## config.mk

```make
export PLATFORM = asap7
export DESIGN_NAME = ifq
export DESIGN_NICKNAME = d
export VERILOG_FILES = /design/src/rtl/ifq_pkg.sv /design/src/rtl/ifq_fifo.sv /design/src/rtl/ifq.sv
export SDC_FILE = /design/constraint.sdc
export NUM_CORES = 1
export LEC_CHECK = 0
export BUFFER_PORTS_ARGS = -buffer_cell BUFx2_ASAP7_75t_R
export CAP_MARGIN = 20
export CORE_ASPECT_RATIO = 1.4
export CORE_MARGIN = 1
export CORE_UTILIZATION = 63
export CORNER = TC
export DETAILED_ROUTE_END_ITERATION = 10
export PLACE_DENSITY = 0.83
export SETUP_SLACK_MARGIN = 10.0
export SYNTH_ARGS = -nofsm -noshare
export SYNTH_HDL_FRONTEND = slang
export SYNTH_HIERARCHICAL = 1
export SYNTH_MINIMUM_KEEP_SIZE = 0
export SYNTH_SLANG_ARGS = --single-unit
export TNS_END_PERCENT = 1
```

## constraint.sdc

```tcl
# times in ps, capacitances in fF
create_clock -name clk -period 640 [get_ports clk]
set_input_delay 64 -clock clk [delete_from_list [all_inputs] [get_ports clk]]
set_output_delay 64 -clock clk [all_outputs]
set_load 2 [all_outputs]
```

## src/rtl/ifq_pkg.sv

```systemverilog
// rtl/ifq_pkg.sv - shared fetch-queue types, constants and helpers
package ifq_pkg;

    // Fetch FSM encodings
    typedef enum logic [1:0] {
        S_IDLE = 2'd0,
        S_REQ  = 2'd1,
        S_WAIT = 2'd2
    } fetch_state_t;

    localparam logic [31:0] IFQ_RESET_PC = 32'h0000_0000;
    localparam int          IFQ_W_DATA   = 64;

    // Instruction fetches are always word aligned
    function automatic logic [31:0] word_align(input logic [31:0] a);
        return a & 32'hFFFF_FFFC;
    endfunction

endpackage

```

## src/rtl/ifq_fifo.sv

```systemverilog
// rtl/ifq_fifo.sv - first-word-fall-through queue with flush
module ifq_fifo #(
    parameter int DEPTH  = 16,
    parameter int W_PTR  = 4,
    parameter int W_DATA = 64
) (
    input  logic              clk,
    input  logic              reset,
    input  logic              wen,
    input  logic [W_DATA-1:0] wdata,
    input  logic              ren,
    input  logic              flush,
    output logic [W_DATA-1:0] rdata,
    output logic              empty,
    output logic              full,
    output logic [W_PTR:0]    count
);

    localparam logic [W_PTR:0] PTR_ONE = {{W_PTR{1'b0}}, 1'b1};

    logic [W_DATA-1:0] mem [DEPTH];
    logic [W_PTR:0]    wr_ptr;
    logic [W_PTR:0]    rd_ptr;
    logic              do_wr;
    logic              do_rd;

    // Flush dominates: neither a write nor a read takes effect in a flush cycle
    assign do_wr = wen && !full && !flush;
    assign do_rd = ren && !empty && !flush;

    // Extra pointer MSB distinguishes full from empty when low bits match
    assign empty = (wr_ptr == rd_ptr);
    assign full  = (wr_ptr[W_PTR] != rd_ptr[W_PTR]) &&
                   (wr_ptr[W_PTR-1:0] == rd_ptr[W_PTR-1:0]);
    assign count = wr_ptr - rd_ptr;

    // Head is presented combinationally; zero when nothing is queued
    assign rdata = empty ? '0 : mem[rd_ptr[W_PTR-1:0]];

    // Pointer update: flush resets both, otherwise advance on accepted write/read
    always_ff @(posedge clk or negedge reset) begin
        if (!reset) begin
            wr_ptr <= '0;
            rd_ptr <= '0;
        end else if (flush) begin
            wr_ptr <= '0;
            rd_ptr <= '0;
        end else begin
            if (do_wr) wr_ptr <= wr_ptr + PTR_ONE;
            if (do_rd) rd_ptr <= rd_ptr + PTR_ONE;
        end
    end

    // Storage array; contents are don't-care until written
    always_ff @(posedge clk) begin
        if (do_wr) mem[wr_ptr[W_PTR-1:0]] <= wdata;
    end

endmodule

```

## src/rtl/ifq.sv

```systemverilog
// rtl/ifq.sv - instruction fetch queue with branch flush and redirect
module ifq
    import ifq_pkg::*;
#(
    parameter int          DEPTH    = 16,
    parameter int          W_PTR    = 4,
    parameter logic [31:0] RESET_PC = IFQ_RESET_PC
) (
    input  logic        clk,
    input  logic        reset,
    output logic [31:0] imem_addr,
    output logic        imem_ren,
    input  logic        imem_ready,
    input  logic [31:0] imem_rdata,
    input  logic        imem_rvalid,
    input  logic        dispatch_ren,
    input  logic        dispatch_branch_valid,
    input  logic [31:0] dispatch_branch_addr,
    output logic [31:0] dispatch_inst,
    output logic [31:0] dispatch_pcout_plus4,
    output logic        dispatch_empty
);

    localparam logic [W_PTR:0] DEPTH_CNT = (W_PTR+1)'(DEPTH);
    localparam logic [W_PTR:0] CNT_ONE   = {{W_PTR{1'b0}}, 1'b1};

    fetch_state_t          state;
    fetch_state_t          state_next;
    logic [31:0]           pc_r;
    logic [31:0]           pc_next;
    logic [31:0]           req_addr_r;
    logic                  drop_r;
    logic                  drop_next;
    logic                  push;
    logic                  pop;
    logic                  fifo_full;
    logic [W_PTR:0]        count;
    logic [W_PTR:0]        cnt_after;
    logic [31:0]           target;
    logic [IFQ_W_DATA-1:0] fifo_rdata;

    assign target   = word_align(dispatch_branch_addr);
    assign imem_ren = (state == S_REQ);
    // req_addr_r holds the in-flight request PC through S_REQ and S_WAIT
    assign imem_addr = req_addr_r;

    assign push = (state == S_WAIT) && imem_rvalid && !drop_r &&
                  !dispatch_branch_valid && !fifo_full;
    assign pop  = dispatch_ren && !dispatch_empty && !dispatch_branch_valid;

    // Occupancy after this cycle's push/pop; a flush empties the queue
    assign cnt_after = dispatch_branch_valid ? '0 :
                       count + (push ? CNT_ONE : '0) - (pop ? CNT_ONE : '0);

    // Next-state, next-PC and drop tracking
    always_comb begin
        state_next = state;
        pc_next    = pc_r;
        drop_next  = drop_r;
        case (state)
            S_IDLE: begin
                if (dispatch_branch_valid || (count < DEPTH_CNT)) state_next = S_REQ;
            end
            S_REQ: begin
                if (imem_ready) begin
                    state_next = S_WAIT;
                    // A redirect seen while pending already holds the new PC
                    if (!drop_r) pc_next = pc_r + 32'd4;
                end
            end
            S_WAIT: begin
                if (imem_rvalid) begin
                    drop_next  = 1'b0;
                    state_next = (cnt_after < DEPTH_CNT) ? S_REQ : S_IDLE;
                end
            end
            default: state_next = S_IDLE;
        endcase
        if (dispatch_branch_valid) begin
            pc_next = target;
            // Mark the outstanding request stale unless its response is arriving now
            if ((state == S_REQ) || ((state == S_WAIT) && !imem_rvalid)) drop_next = 1'b1;
        end
    end

    // FSM, PC, request address and drop flag registers
    always_ff @(posedge clk or negedge reset) begin
        if (!reset) begin
            state      <= S_IDLE;
            pc_r       <= RESET_PC;
            req_addr_r <= RESET_PC;
            drop_r     <= 1'b0;
        end else begin
            state  <= state_next;
            pc_r   <= pc_next;
            drop_r <= drop_next;
            if ((state == S_IDLE) || ((state_next == S_REQ) && (state != S_REQ)))
                req_addr_r <= pc_next;
        end
    end

    ifq_fifo #(
        .DEPTH  (DEPTH),
        .W_PTR  (W_PTR),
        .W_DATA (IFQ_W_DATA)
    ) u_fifo (
        .clk   (clk),
        .reset (reset),
        .wen   (push),
        .wdata ({req_addr_r + 32'd4, imem_rdata}),
        .ren   (dispatch_ren),
        .flush (dispatch_branch_valid),
        .rdata (fifo_rdata),
        .empty (dispatch_empty),
        .full  (fifo_full),
        .count (count)
    );

    assign dispatch_inst        = fifo_rdata[31:0];
    assign dispatch_pcout_plus4 = fifo_rdata[63:32];

endmodule

```

## asap7_excerpts/config.mk

```make
# Excerpt of asap7/config.mk
# The design's config.mk overrides what is set with ?=.
export DONT_USE_CELLS          = *x1p*_ASAP7* *xp*_ASAP7*
export DONT_USE_CELLS          += SDF* ICG*
export MIN_ROUTING_LAYER       ?= M2
export MIN_CLK_ROUTING_LAYER   ?= M4
export MAX_ROUTING_LAYER       ?= M7
```

## asap7_excerpts/tech.lef

```lef
# Excerpt of asap7/lef/asap7_tech_1x_201209.lef
LAYER M1
  TYPE ROUTING ;
  DIRECTION VERTICAL ;
  PITCH 0.036 ;
  WIDTH 0.018 ;
END M1
LAYER M2
  TYPE ROUTING ;
  DIRECTION HORIZONTAL ;
  WIDTH 0.018 ;
  PITCH 0.045 0.036 ;
END M2
LAYER M3
  TYPE ROUTING ;
  DIRECTION VERTICAL ;
  PITCH 0.036 ;
  WIDTH 0.018 ;
END M3
LAYER M4
  TYPE ROUTING ;
  DIRECTION HORIZONTAL ;
  PITCH 0.048 ;
  WIDTH 0.024 ;
END M4
LAYER M5
  TYPE ROUTING ;
  DIRECTION VERTICAL ;
  PITCH 0.048 ;
  WIDTH 0.024 ;
END M5
LAYER M6
  TYPE ROUTING ;
  DIRECTION HORIZONTAL ;
  PITCH 0.064 ;
  WIDTH 0.032 ;
END M6
LAYER M7
  TYPE ROUTING ;
  DIRECTION VERTICAL ;
  PITCH 0.064 ;
  WIDTH 0.032 ;
  TYPE ROUTING ;
  DIRECTION VERTICAL ;
END M7
# Excerpt of asap7/lef/asap7sc7p5t_28_R_1x_220121a.lef
SITE asap7sc7p5t
  CLASS CORE ;
  SIZE 0.054 BY 0.270 ;
END asap7sc7p5t
```

## asap7_excerpts/setRC.tcl

```tcl
# Excerpt of asap7/setRC.tcl
# Resistance in kohm and capacitance in fF, per um of wire. Final timing uses extracted values instead.
set_layer_rc -layer M2 -resistance 4.62311E-02 -capacitance 1.84542E-01
set_layer_rc -layer M3 -resistance 3.63251E-02 -capacitance 1.53955E-01
set_layer_rc -layer M4 -resistance 2.03083E-02 -capacitance 1.89434E-01
set_layer_rc -layer M5 -resistance 1.93005E-02 -capacitance 1.71593E-01
set_layer_rc -layer M6 -resistance 1.18619E-02 -capacitance 1.76146E-01
set_layer_rc -layer M7 -resistance 1.25311E-02 -capacitance 1.47030E-01
set_wire_rc -signal -resistance 3.23151E-02 -capacitance 1.73323E-01
set_wire_rc -clock -resistance 5.13971E-02 -capacitance 1.44549E-01
```

## asap7_excerpts/cells.lib

```liberty
/* Parts of the Liberty data used for synthesis and timing (excerpt, values as in the source).
   Cells: for some kinds of gate, the type with the most instances after synthesis (run 1). It also
   covers part of the worst setup path after layout (run 1). Delay tables are given for some arcs of
   that path, cut to the rows and columns near its slews and loads. Of an arc's conditions, only
   those that set its delay on the path are kept. Units and nominal conditions, the same in each
   file, are given once. Everything else is left out. */
/* asap7/lib/NLDM/asap7sc7p5t_AO_RVT_TT_nldm_211120.lib.gz */
library (asap7sc7p5t_AO_RVT_TT_nldm_211120) {
  delay_model : table_lookup;
  capacitive_load_unit (1,ff);
  leakage_power_unit : "1pW";
  time_unit : "1ps";
  voltage_unit : "1V";
  nom_temperature : 25;
  nom_voltage : 0.7;
  operating_conditions (PVT_0P7V_25C) {
    process : 1;
    temperature : 25;
    voltage : 0.7;
  }
  cell (AO21x1_ASAP7_75t_R) {
    area : 0.08748;
    leakage_power () {
      value : 121.333;
    }
    pin (Y) {
      direction : output;
      function : "(A1 * A2) + (B)";
      max_capacitance : 46.08;
    }
    pin (A1) {
      direction : input;
      capacitance : 0.556025;
    }
    pin (A2) {
      direction : input;
      capacitance : 0.57002;
    }
    pin (B) {
      direction : input;
      capacitance : 0.570737;
    }
  }
}
/* asap7/lib/NLDM/asap7sc7p5t_INVBUF_RVT_TT_nldm_220122.lib.gz */
library (asap7sc7p5t_INVBUF_RVT_TT_nldm_211120) {
  lu_table_template (delay_template_7x7_x1) {
    variable_1 : input_net_transition;
    variable_2 : total_output_net_capacitance;
  }
  cell (BUFx2_ASAP7_75t_R) {
    area : 0.0729;
    leakage_power () {
      value : 136.426;
    }
    pin (Y) {
      direction : output;
      function : "A";
      max_capacitance : 92.16;
    }
    pin (A) {
      direction : input;
      capacitance : 0.534279;
    }
  }
  cell (BUFx4_ASAP7_75t_R) {
    area : 0.10206;
    pin (Y) {
      direction : output;
      function : "A";
      max_capacitance : 184.32;
      timing () {
        related_pin : "A";
        timing_sense : positive_unate;
        timing_type : combinational;
        cell_fall (delay_template_7x7_x1) {
          index_1 ("10, 20, 40");
          index_2 ("23.04, 46.08");
          values ( \
            "47.7371, 66.9636", \
            "51.3385, 70.5737", \
            "58.6905, 77.8623" \
          );
        }
      }
    }
    pin (A) {
      direction : input;
      capacitance : 0.538751;
    }
  }
  cell (INVx1_ASAP7_75t_R) {
    area : 0.04374;
    leakage_power () {
      value : 51.1588;
    }
    pin (Y) {
      direction : output;
      function : "!A";
      max_capacitance : 46.08;
    }
    pin (A) {
      direction : input;
      capacitance : 0.619928;
    }
  }
}
/* asap7/lib/NLDM/asap7sc7p5t_OA_RVT_TT_nldm_211120.lib.gz */
library (asap7sc7p5t_OA_RVT_TT_nldm_211120) {
  lu_table_template (delay_template_7x7_x1) {
    variable_1 : input_net_transition;
    variable_2 : total_output_net_capacitance;
  }
  cell (OA211x2_ASAP7_75t_R) {
    area : 0.11664;
    pin (Y) {
      direction : output;
      function : "(A1 * B * C) + (A2 * B * C)";
      max_capacitance : 92.16;
      timing () {
        related_pin : "B";
        timing_sense : positive_unate;
        timing_type : combinational;
        when : "(A1 * !A2 * C)";
        cell_rise (delay_template_7x7_x1) {
          index_1 ("40, 80, 160");
          index_2 ("1.44, 2.88");
          values ( \
            "35.2752, 39.3389", \
            "41.9264, 46.1961", \
            "51.2386, 55.7007" \
          );
        }
      }
    }
    pin (A1) {
      direction : input;
      capacitance : 0.488092;
    }
    pin (A2) {
      direction : input;
      capacitance : 0.516908;
    }
    pin (B) {
      direction : input;
      capacitance : 0.393812;
    }
    pin (C) {
      direction : input;
      capacitance : 0.404454;
    }
  }
}
/* asap7/lib/NLDM/asap7sc7p5t_SEQ_RVT_TT_nldm_220123.lib */
library (asap7sc7p5t_SEQ_RVT_TT_nldm_220123) {
  cell (DFFHQNx1_ASAP7_75t_R) {
    area : 0.2916;
    leakage_power () {
      value : 229.737;
    }
    pin (QN) {
      direction : output;
      function : "IQN";
      max_capacitance : 46.08;
    }
    pin (CLK) {
      direction : input;
      capacitance : 0.474736;
    }
    pin (D) {
      direction : input;
      capacitance : 0.558822;
    }
    ff (IQN,IQNN) {
      clocked_on : "CLK";
      next_state : "!D";
    }
  }
}
/* asap7/lib/NLDM/asap7sc7p5t_SIMPLE_RVT_TT_nldm_211120.lib.gz */
library (asap7sc7p5t_SIMPLE_RVT_TT_nldm_211120) {
  lu_table_template (delay_template_7x7_x1) {
    variable_1 : input_net_transition;
    variable_2 : total_output_net_capacitance;
  }
  cell (AND3x1_ASAP7_75t_R) {
    area : 0.08748;
    pin (Y) {
      direction : output;
      function : "(A * B * C)";
      max_capacitance : 46.08;
      timing () {
        related_pin : "C";
        timing_sense : positive_unate;
        timing_type : combinational;
        cell_rise (delay_template_7x7_x1) {
          index_1 ("5, 10, 20");
          index_2 ("1.44, 2.88, 5.76");
          values ( \
            "27.0503, 33.5195, 45.324", \
            "28.0267, 34.4878, 46.3021", \
            "29.7683, 36.2138, 48.0218" \
          );
        }
      }
    }
    pin (A) {
      direction : input;
      capacitance : 0.589755;
    }
    pin (B) {
      direction : input;
      capacitance : 0.553015;
    }
    pin (C) {
      direction : input;
      capacitance : 0.55229;
    }
  }
  cell (NAND2x1_ASAP7_75t_R) {
    area : 0.08748;
    leakage_power () {
      value : 91.2355;
    }
    pin (Y) {
      direction : output;
      function : "(!A) + (!B)";
      max_capacitance : 46.08;
      timing () {
        related_pin : "A";
        timing_sense : negative_unate;
        timing_type : combinational;
        cell_rise (delay_template_7x7_x1) {
          index_1 ("160, 320");
          index_2 ("0.72, 1.44");
          values ( \
            "40.4332, 48.1528", \
            "57.4361, 67.6185" \
          );
        }
      }
    }
    pin (A) {
      direction : input;
      capacitance : 0.990183;
    }
    pin (B) {
      direction : input;
      capacitance : 0.990331;
    }
  }
}
```

# ---- The excerpt's cells in the synthesized netlist (run 1)
# cell count total_area_um2
set synth_cell_usage {}
lappend synth_cell_usage {DFFHQNx1 1024 298.598}
lappend synth_cell_usage {AO21x1 1000 87.480}
lappend synth_cell_usage {INVx1 952 41.640}
lappend synth_cell_usage {BUFx2 527 38.418}
lappend synth_cell_usage {NAND2x1 521 45.577}
lappend synth_cell_usage {OA211x2 515 60.070}
lappend synth_cell_usage {AND3x1 330 28.868}
lappend synth_cell_usage {{types not in the excerpt (38)} 1499 194.191}
lappend synth_cell_usage {total 6368 794.843}

# ---- Worst setup path after layout (run 1), arc by arc
# With extracted wires. A load is pins plus wire; the timer also models wire resistance, so a delay can differ from the table's value at that load.
dict set report layout_path_start {
  kind {reg-to-output}
  launch_clk_at_ps 108.5
}
# cell pins edges wire_delay_in_ps in_slew_ps load_fF cell_delay_ps
set layout_path_arcs {}
lappend layout_path_arcs {DFFASRHQNx1 {CLK to QN} {rise to fall} 0.0 19.1 0.71 57.0}
lappend layout_path_arcs {BUFx3 {A to Y} {fall to fall} 0.1 20.7 6.75 29.0}
lappend layout_path_arcs {BUFx4 {A to Y} {fall to fall} 0.9 20.6 30.41 48.9}
lappend layout_path_arcs {BUFx10 {A to Y} {fall to fall} 13.0 77.9 114.54 53.1}
lappend layout_path_arcs {NAND2x1 {A to Y} {fall to rise} 96.8 305.6 0.63 54.7}
lappend layout_path_arcs {OA211x2 {B to Y} {rise to rise} 0.1 54.0 0.61 35.2}
lappend layout_path_arcs {OA33x2 {B2 to Y} {rise to rise} 0.1 19.3 0.73 27.3}
lappend layout_path_arcs {AND3x1 {C to Y} {rise to rise} 0.1 15.8 1.82 30.6}
lappend layout_path_arcs {BUFx2 {A to Y} {rise to rise} 0.4 24.8 2.33 25.4}
dict set report layout_path_end {
  arrival_ps 581.4
  required_time_ps 576.0
  slack_ps -5.4
}

==> run metrics, run 1 <==
M3 routed WL between 10000 and 15000 µm; Tmin final 645 ps; insertion delay to the later sink of the worst-skew pair 113 ps; VDD IR max between 2 and 3 mV; CTS buffer count 53; share of the synthesized area in the top cell type about 38%; Largest stage delay, worst path around 57 ps; Max-slew headroom -50.5%; Filler cells between 6000 and 7000; total grt overflow 0; DRC viols 0; most frequent cells in the layout 1024 x DFFHQNx1, 999 x AO21x1, 951 x INVx1; setup_tns -10.9 ps; WP data arrival around 580 ps; Root Driver BUFx8; critical setup path kind reg2out; post-synth cell types 45; placed cells roughly 6400; Diodes inserted 0; Synth Cell Area a little under 800 µm²; Hold Crit Class in2reg; Worst Setup End Kind output pin; First DRT Iteration DRCs 1802; CTS tree done; final setup fails 3; final setup skew 15.5 ps; Synth area leader DFFHQNx1; WL final 19800 µm; Slowest-stage cell, CP DFFASRHQNx1; clock slew at reported path FFs 21 ps; Top delay family on crit path buffers and inverters; Synth Warn # 33; drt pass-1 iters 5; predominant post-synthesis flop cell DFFHQNx1; MaxCap Viol Count 0; average wire per standard cell about 3 µm; M2 wire length ~6000 µm; Net count, final 6258; Routed Antenna Nets 0; Top Layer Used M7; #FFs+latches synth around 1100; fmax about 1500 MHz; Crit path required time about 580 ps; status complete, but fails checks; CTS sink cnt approximately 1100; syn avg cell area 0.125 µm²; Synth async-reset ratio 6.99%; cell internal pwr between 3 and 4 mW; unrepaired setup endpoints after global routing true; buffers plus inverters on the worst setup path 4; net switching power between 1 and 1.5 mW; WL M4 between 3000 and 4000 µm; commonest non-fill, non-tap cell in the layout DFFHQNx1; final worst slack -5.38 ps; power density over the cells about 5400 nW/µm²; CP Launch Type flip-flop; Final Cell Area approximately 810 µm²; final worst path period share 101%; largest net degree at the start of global routing approximately 190; Static Leak 833 nW; area delta synth->final 2.50%; Final HPWL DP just under 10000 µm; htree depth 2; Hold WS roughly 5.3 ps; via count between 50000 and 60000; share of post-route cells with drive strength above 1 approximately 21%; DP Worst Slack between 70 and 80 ps; Cells after Synth ~6400; Combinational Power Share about 17%; Total Die Area roughly 1400 µm²; post-layout util 65.0%; vias per inst about 9.0; Core Area 1250 µm²; CP cell instances BUFx3 -> BUFx4 -> BUFx10 -> NAND2x1 -> OA211x2 -> OA33x2 -> AND3x1 -> BUFx2; # port buffers 165; failing checks max-slew violations, negative setup slack; GRT Total Usage between 15 and 20%; Initial Util between 60% and 70%; number of global-route vias before repair 51560; Final Max Tran Viols around 390; Total Power around 4.4 mW; GPL Wtd Cong roughly 0.56; first-pass GRT wire length 29100 µm; Row Count 155; sequential power share about 50%; CTS max path bufs 3; placed inst area ~780 µm²; Vert. Die Dim between 40 and 50 µm; # IOs about 170; Worst Tran Pin Value between 400 and 500 ps; Seq/Total Area, Yosys around two fifths; final hold viol count 0; die width around 32 µm; non-filler instance count after layout about 6600; clock share of power approximately a third; Net Sw Frac 27.4%; Synth area leaders DFFHQNx1 38%, AO21x1 11%, OA211x2 7.6%; worst-path maximum fanout 133
## layout make-up
type                    instances  area [µm²]  area share, %
multi-input cells            3654         374           45.8
flip-flops and latches       1101         328           40.2
inverters                     954        42.0           5.16
repair buffers                345        33.0           4.05
clock buffers                  87        22.8           2.80
well taps                     388        11.3           1.39
tie cells                      77        3.37          0.413
clock inverters                10       0.919          0.113
## logic make-up (layout without fill, tap and decap cells)
logic type / count (synthesis) / count (layout) / synth area share, %
AOI/OAI and AO/OA: 2237 / 2237 / 29.9
xor gates and xnor gates: 54 / 54 / 1.09
adders and majority gates: 4 / 4 / 0.0844
buffers and inverters: 1611 / 1396 / 11.8
DFF: 1101 / 1101 / 41.2
other: 2 / 77 / 0.0110
and+or+nand+nor: 1359 / 1359 / 15.8
## worst reg2reg max path, stage by stage, from the launching register on
cell and delay, ps:
DFFASRHQNx1 99, XOR2x2 50, OR5x2 63, BUFx6f 76, BUFx10 88, AND3x1 210, AO21x1 23
## state kept, by name, indices dropped and copies added, names as in the netlist
signal,flops
drop_r,1
imem_addr,32
pc_r,32
state,2
u_fifo/mem,1024
u_fifo/rd_ptr,5
u_fifo/wr_ptr,5
## power groups by stage
stage,Clock (mW),Sequential (mW),Combinational [mW]
detailed placement,0,2.26,0.713
finish,1.46,2.19,0.738
global route,1.51,2.19,0.763
CTS,1.45,2.19,0.724
global placement,0,2.26,0.706
floorplan,0,2.25,0.609
## final timing paths
check	startpoint	endpoint	slack [ps]	depth (start not counted)
min in group asynchronous	reset	pc_r[16]$_DFF_PN0_	7	4
hold / removal	dispatch_branch_addr[24]	pc_r[24]$_DFF_PN0_	5	4
max in group asynchronous	reset	u_fifo/wr_ptr[1]$_DFFE_PN0P_	531	5
setup reg to reg	u_fifo/wr_ptr[1]$_DFFE_PN0P_	u_fifo/mem[2][27]$_DFFE_PP_	21	6
hold reg to reg	pc_r[0]$_DFF_PN0_	pc_r[0]$_DFF_PN0_	53	1
setup / recovery	u_fifo/rd_ptr[0]$_DFFE_PN0P_	dispatch_inst[27]	-5	8
## synth_stat cells, types with 4 or more instances
cell         instances
BUFx6f              22
AO21x1            1000
AND3x1             330
AO31x2              28
AND4x1             269
NAND2x1            521
NAND3x2              4
INVx1              952
AND2x2              40
OAI21x1             13
DFFASRHQNx1         77
NAND2x2              4
OA31x2               4
AND5x1              11
OA21x2              91
BUFx2              527
BUFx3               97
BUFx4f               8
DFFHQNx1          1024
OR2x2               14
AOI21x1            452
OR5x1               20
OR3x1               98
OA33x2             128
NOR2x1              17
XOR2x2              23
AND2x4               6
OA211x2            515
XNOR2x2             29
OR4x1               19
## metal layers
| layer | up-vias | track usage [%] |
|---|---|---|
| M7 | - | 0.0937 |
| M6 | 8 | 0.00870 |
| M5 | 10 | 2.88 |
| M4 | 511 | 3.61 |
| M3 | 5506 | 34.8 |
| M2 | 31870 | 36.6 |
| M1 | 21368 | - |
## repair_timing
| action | 4_1_cts | 5_1_grt |
|---|---|---|
| resized for setup | 9 | 15 |
| setup buffers | 0 | 3 |
| hold endpoints to repair | 288 | 36 |
| gates cloned | 0 | 2 |
| setup endpoints to repair | 28 | 53 |
| pin swaps | 0 | 1 |
| hold buffers | 80 | 4 |
Note: power is estimated with default switching activity, not from simulation.
==> run 2: changes to the inputs <==
--- a/config.mk
+++ b/config.mk
@@ -5,11 +5,12 @@
 export SDC_FILE = /design/constraint.sdc
 export NUM_CORES = 1
 export LEC_CHECK = 0
+export ABC_AREA = 1
 export BUFFER_PORTS_ARGS = -buffer_cell BUFx2_ASAP7_75t_R
 export CAP_MARGIN = 20
 export CORE_ASPECT_RATIO = 1.4
 export CORE_MARGIN = 1
-export CORE_UTILIZATION = 63
+export CORE_UTILIZATION = 64
 export CORNER = TC
 export DETAILED_ROUTE_END_ITERATION = 10
 export PLACE_DENSITY = 0.83
==> run metrics, run 2 <==
Tmin final 654 ps; final setup fails 28; final worst slack -14.4 ps; # port buffers between 150 and 200; insertion delay to the later sink of the worst-skew pair 100 ps; most common cell in the netlist NAND2x1; Top delay family on crit path simple AND/OR/NAND/NOR gates; register area about 330 µm²; largest family of logic cells by synthesized area simple AND/OR/NAND/NOR gates; share of post-route cells with drive strength above 1 between 10% and 20%; simple-gate share of the synthesized area about 30%; Worst Setup End Kind flip-flop; post-synth cell types 37; XOR/XNOR Fraction of Synth Area less than 1%; Core Area roughly 1600 µm²; Largest register FFs slightly above 1000; Post-synth top cells 1215 x NAND2x1, 1177 x OAI21x1, 1135 x INVx1, 1034 x NAND3x1, 1024 x DFFHQNx1; DP Worst Slack roughly 86 ps; unrepaired setup endpoints after global routing false; die width approximately 36 µm; Static Leak between 900 and 1000 nW; GPL Wtd Cong around 0.57; commonest non-fill, non-tap cell in the layout NAND2x1; average wire per standard cell ~2.9 µm; syn avg cell area roughly 0.12 µm²; Root Driver BUFx16f; most frequent cells in the layout 1214 x NAND2x1, 1177 x OAI21x1, 1116 x INVx1; Total Die Area ~1800 µm²; vias per inst ~8.5; Vert. Die Dim 49.2 µm; total grt overflow 0; Synth Warn # 33; CTS sink cnt 1101; Net count, final about 7900; worst-path maximum fanout 147; CTS tree done; number of global-route vias before repair around 65000; share of the synthesized area in the top cell type between 20 and 30%; Diodes inserted 0; final worst path period share 102%; GRT Total Usage 16.4%; htree depth 2; status complete, but fails checks; VDD IR max around 3.2 mV; final hold viol count 0; Synth area leaders DFFHQNx1 29%, NAND3x1 16%, OAI21x1 13%; Slowest-stage cell, CP DFFASRHQNx1; Final Max Tran Viols ~100; Max-slew headroom -69.9%; post-synthesis compound-gate area fraction about a quarter; failing checks max-slew violations, negative setup slack; Routed Antenna Nets 0; Largest stage delay, worst path roughly 110 ps; predominant post-synthesis flop cell DFFHQNx1; CTS buffer count 55; Worst Tran Pin Value about 540 ps; CTS max path bufs 3; adder-cell share of the synthesized area less than 1%; First DRT Iteration DRCs 1249; area delta synth->final 1.36%; first-pass GRT wire length 36500 µm; MaxCap Viol Count 0; Hold WS about 11 ps; CP cell instances XOR2x2 -> NOR2x1 -> NAND2x1 -> NOR2x1 -> OR3x1 -> NOR2x2 -> INVx1 -> AOI21x1 -> NAND2x1 -> BUFx24 -> OAI21x1 -> NAND2x1; drt pass-1 iters 6; WL final 24600 µm; Hold Crit Class in2reg; Row Count 174; clock slew at reported path FFs between 15 and 20 ps; Initial Util 64.4%; WP data arrival roughly 740 ps; post-layout util between 60% and 70%; buffers plus inverters on the worst setup path 2; Seq/Total Area, Yosys 32.2%; final setup skew ~13 ps; multi-input logic area between 500 and 600 µm²; largest net degree at the start of global routing 154; WL M4 approximately 3800 µm; power density over the cells around 4800 nW/µm²; # IOs roughly 170; Synth area leader DFFHQNx1; M3 routed WL 12800 µm; via count about 71000; Synth Cell Area approximately 1000 µm²; #FFs+latches synth about 1100; Crit path required time between 700 and 800 ps; Cells after Synth about 8200; critical setup path kind reg2reg; Crit path top cell by count NAND2x1; DRC viols 0; fmax 1530 MHz; CP Launch Type flip-flop; Filler cells ~7800; M2 wire length approximately 7300 µm; Final HPWL DP around 13000 µm; Synth async-reset ratio approximately 7%
==> run 2: final cells by class <==
type | instances | area share [%]
Multi-Input combinational cell | 5117 | 55.4
Sequential cell | 1101 | 31.7
Inverter | 1151 | 4.98
Timing Repair Buffer | 360 | 3.44
Clock buffer | 90 | 2.80
Tap cell | 436 | 1.23
Tie cell | 77 | 0.326
Clock inverter | 9 | 0.0960
==> run 2: final timing paths <==
| kind | slack (ps) | cells past startpoint | endpoint | startpoint |
|---|---|---|---|---|
| worst max-delay path | -14 | 12 | u_fifo/mem[2][0]$_DFFE_PP_ | u_fifo/wr_ptr[1]$_DFFE_PN0P_ |
| worst min-delay path | 11 | 3 | pc_r[5]$_DFF_PN0_ | dispatch_branch_addr[5] |
| worst max register to register | -14 | 12 | u_fifo/mem[2][0]$_DFFE_PP_ | u_fifo/wr_ptr[1]$_DFFE_PN0P_ |
| worst min register to register | 56 | 1 | pc_r[1]$_DFF_PN0_ | pc_r[1]$_DFF_PN0_ |
| max in group asynchronous | 493 | 4 | imem_addr[10]$_DFFE_PN0P_ | reset |
| min in group asynchronous | 18 | 3 | pc_r[19]$_DFF_PN0_ | reset |
==> run 2: power breakdown <==
part | switching (mW) | leakage (nW) | internal [mW]
combinational | 0.692 | 650 | 0.302
clock | 0.737 | 46.7 | 0.999
sequential | 0.0588 | 237 | 2.14
total | 1.49 | 934 | 3.44
==> run 2: cell families after synthesis <==
group,after synthesis
AO/OA/AOI/OAI,2479
adder cells (fa/ha/maj),4
flip-flops,1101
AND/OR/NAND/NOR,2584
buffers and inverters,1958
XOR/XNOR,50
other,2
==> run 2: worst min-delay path: stages <==
cell	delay, ps
BUFx2	15
BUFx2	18
AO21x1	24
==> run 2: repair_timing <==
action,CTS,global route
setup buffers,0,0
hold endpoints to repair,84,0
gates resized for setup,3,2
setup endpoints to repair,19,10
hold buffers,36,0
==> run 2: layer usage <==
metal	share of wire, %	up-vias	GRT usage [%]
M4	15	440	3.55
M1	-	25489	-
M5	2.5	10	2.63
M7	0.012	-	0
M2	30	39109	36.4
M3	52	5738	36.7
M6	0.016	2	0
==> run 2: stage by stage <==
| step | cell area [µm²] | setup TNS [ps] | instances | power (mW) |
|---|---|---|---|---|
| 3_5_place_dp | 1000 | 0 | 8206 | 3.25 |
| 5_1_grt | 1030 | 0 | 8341 | 5.01 |
| 4_1_cts | 1030 | 0 | 8341 | 4.92 |
| 3_3_place_gp | 1000 | 0 | 8205 | 3.24 |
| 2_1_floorplan | 1020 | 0 | 8253 | 3.20 |
| 6_report | 1030 | -258 | 8341 | 4.93 |
==> run 3: changes to the inputs <==
--- a/config.mk
+++ b/config.mk
@@ -10,10 +10,10 @@
 export CAP_MARGIN = 20
 export CORE_ASPECT_RATIO = 1.4
 export CORE_MARGIN = 1
-export CORE_UTILIZATION = 64
+export CORE_UTILIZATION = 57
 export CORNER = TC
 export DETAILED_ROUTE_END_ITERATION = 10
-export PLACE_DENSITY = 0.83
+export PLACE_DENSITY = 0.79
 export SETUP_SLACK_MARGIN = 10.0
 export SYNTH_ARGS = -nofsm -noshare
 export SYNTH_HDL_FRONTEND = slang
==> constraint.sdc (replaced) <==
# times in ps, capacitances in fF
create_clock -name clk -period 582 [get_ports clk]
set_input_delay 58.2 -clock clk [delete_from_list [all_inputs] [get_ports clk]]
set_output_delay 58.2 -clock clk [all_outputs]
set_load 2 [all_outputs]
==> run metrics, run 3 (synthesis gave the netlist of run 2 again) <==
CTS max path bufs 3; Final HPWL DP about 13000 µm; VDD IR max roughly 3.8 mV; Slowest-stage cell, CP DFFASRHQNx1; Final Max Tran Viols 0; Tmin final around 570 ps; critical setup path kind reg2out; Routed Antenna Nets 0; WP data arrival 516 ps; number of global-route vias before repair about 64000; vias per inst roughly 8.4; MaxCap Viol Count 0; worst r2r src u_fifo/rd_ptr[1]$_DFFE_PN0P_; Initial Util 57.2%; Crit path top cell by count AOI21x1; unrepaired setup endpoints after global routing true; fmax between 1500 and 2000 MHz; CTS buffer count between 50 and 60; critical path startpoint u_fifo/rd_ptr[0]$_DFFE_PN0P_; Total Die Area 1960 µm²; CTS sink cnt roughly 1100; final hold viol count 0; DP Worst Slack 90.1 ps; # port buffers 165; Hold WS about 14 ps; Filler cells around 8700; Worst Tran Pin Value 285 ps; drt pass-1 iters 6; status finished, final reports clean; first-pass GRT wire length between 30000 and 40000 µm; Core Area between 1500 and 2000 µm²; Diodes inserted 0; CP cell instances BUFx16f -> BUFx8 -> AND2x2 -> OA21x2 -> AOI21x1 -> OAI21x1 -> AOI21x1 -> BUFx2; Critical path destination dispatch_pcout_plus4[24]; worst-path maximum fanout 110; area delta synth->final 1.96%; final worst path period share 98.6%; # IOs 168; WL final around 25000 µm; most frequent cells in the layout 1214 x NAND2x1, 1177 x OAI21x1, 1117 x INVx1; cells on worst reg2reg path 13; largest net degree at the start of global routing around 160; die width 37.7 µm; total grt overflow 0; GRT Total Usage ~15%; multi-input logic area 572 µm²; insertion delay to the later sink of the worst-skew pair approximately 100 ps; Row Count 185; Critical R2R Capture u_fifo/mem[5][6]$_DFFE_PP_; final worst slack ~8.0 ps; register area around 330 µm²; FF-to-FF setup slack a little under 70 ps; Hold Crit Class in2reg; htree depth 2; via count approximately 70000; commonest non-fill, non-tap cell in the layout NAND2x1; DRC viols 0; GPL Wtd Cong approximately 0.56; Vert. Die Dim 52.0 µm; final setup skew 11.5 ps; Largest stage delay, worst path 80 ps; Root Driver BUFx16f; Crit path required time 524 ps; Final Cell Area 1040 µm²; final setup fails 0; Worst Setup End Kind output pin; Net count, final approximately 8000; CP Launch Type flip-flop; Total Power roughly 5.4 mW; Largest register FFs a little over 1000; First DRT Iteration DRCs about 1300; share of post-route cells with drive strength above 1 10.8%; Max-slew headroom a little over a tenth; power density over the cells 5230 nW/µm²; placed inst area 1000 µm²; clock slew at reported path FFs 21 ps; CTS tree done; average wire per standard cell just under 3 µm; setup_tns 0 ps; Static Leak around 950 nW; # Post-CTS Setup Buffers 0
-- run 3: worst min path at each step --
stage,from,endpoint,slack [ps],depth (start not counted)
after floorplan,reset,drop_r$_DFF_PN0_,37,0
after detailed placement,pc_r[0]$_DFF_PN0_,pc_r[0]$_DFF_PN0_,57,1
after global routing,dispatch_branch_addr[12],pc_r[12]$_DFF_PN0_,8,4
final,dispatch_branch_addr[19],pc_r[19]$_DFF_PN0_,14,5
after CTS,dispatch_branch_addr[5],pc_r[5]$_DFF_PN0_,0.1,4
after global placement,pc_r[1]$_DFF_PN0_,pc_r[1]$_DFF_PN0_,54,1
-- run 3: layout make-up --
type	instances	area share, %
tie	77	0.324
sequential	1101	31.5
clock buffer	92	2.78
timing repair buffer	404	3.90
clock inverter	12	0.122
tap	463	1.30
multi-input combinational	5117	55.1
inverter	1151	4.95
-- run 3: stage by stage --
step | utilization (%) | instances
global route | 58.3 | 8417
floorplan | - | 8253
CTS | 58.2 | 8415
detailed placement | 56.3 | 8253
global placement | 56.3 | 8253
finish | 58.3 | 8417
-- run 3: timing repair --
action / 4_1_cts / 5_1_grt
hold buffers: 58 / 0
resized for setup: 2 / 8
hold endpoints to repair: 104 / 0
setup endpoints to repair: 10 / 42
pin swaps: 0 / 0
cloned: 0 / 0
-- run 3: report_power, final --
part	total, mW	leakage [nW]	internal [mW]	switching [mW]
Clock	1.91	46.9	1.10	0.819
Sequential	2.42	237	2.36	0.0639
Combinational	1.10	661	0.335	0.768
Total	5.44	945	3.79	1.65
-- run 3: critical path: cells and delay by family (launching register included) --
family	cells	cell delay (ps)
flops	1	80
buf+inv	3	149
simple gates	1	50
compound gates	4	81
-- run 3: metal layers --
layer / global-route usage (%) / wire [µm] / vias up
M1: - / - / 25583
M2: 32.0 / 7710 / 39385
M3: 33.8 / 13300 / 5041
M4: 2.93 / 3230 / 363
M5: 1.94 / 472 / 2
M6: 0 / 3 / 0
M7: 0 / 0 / -
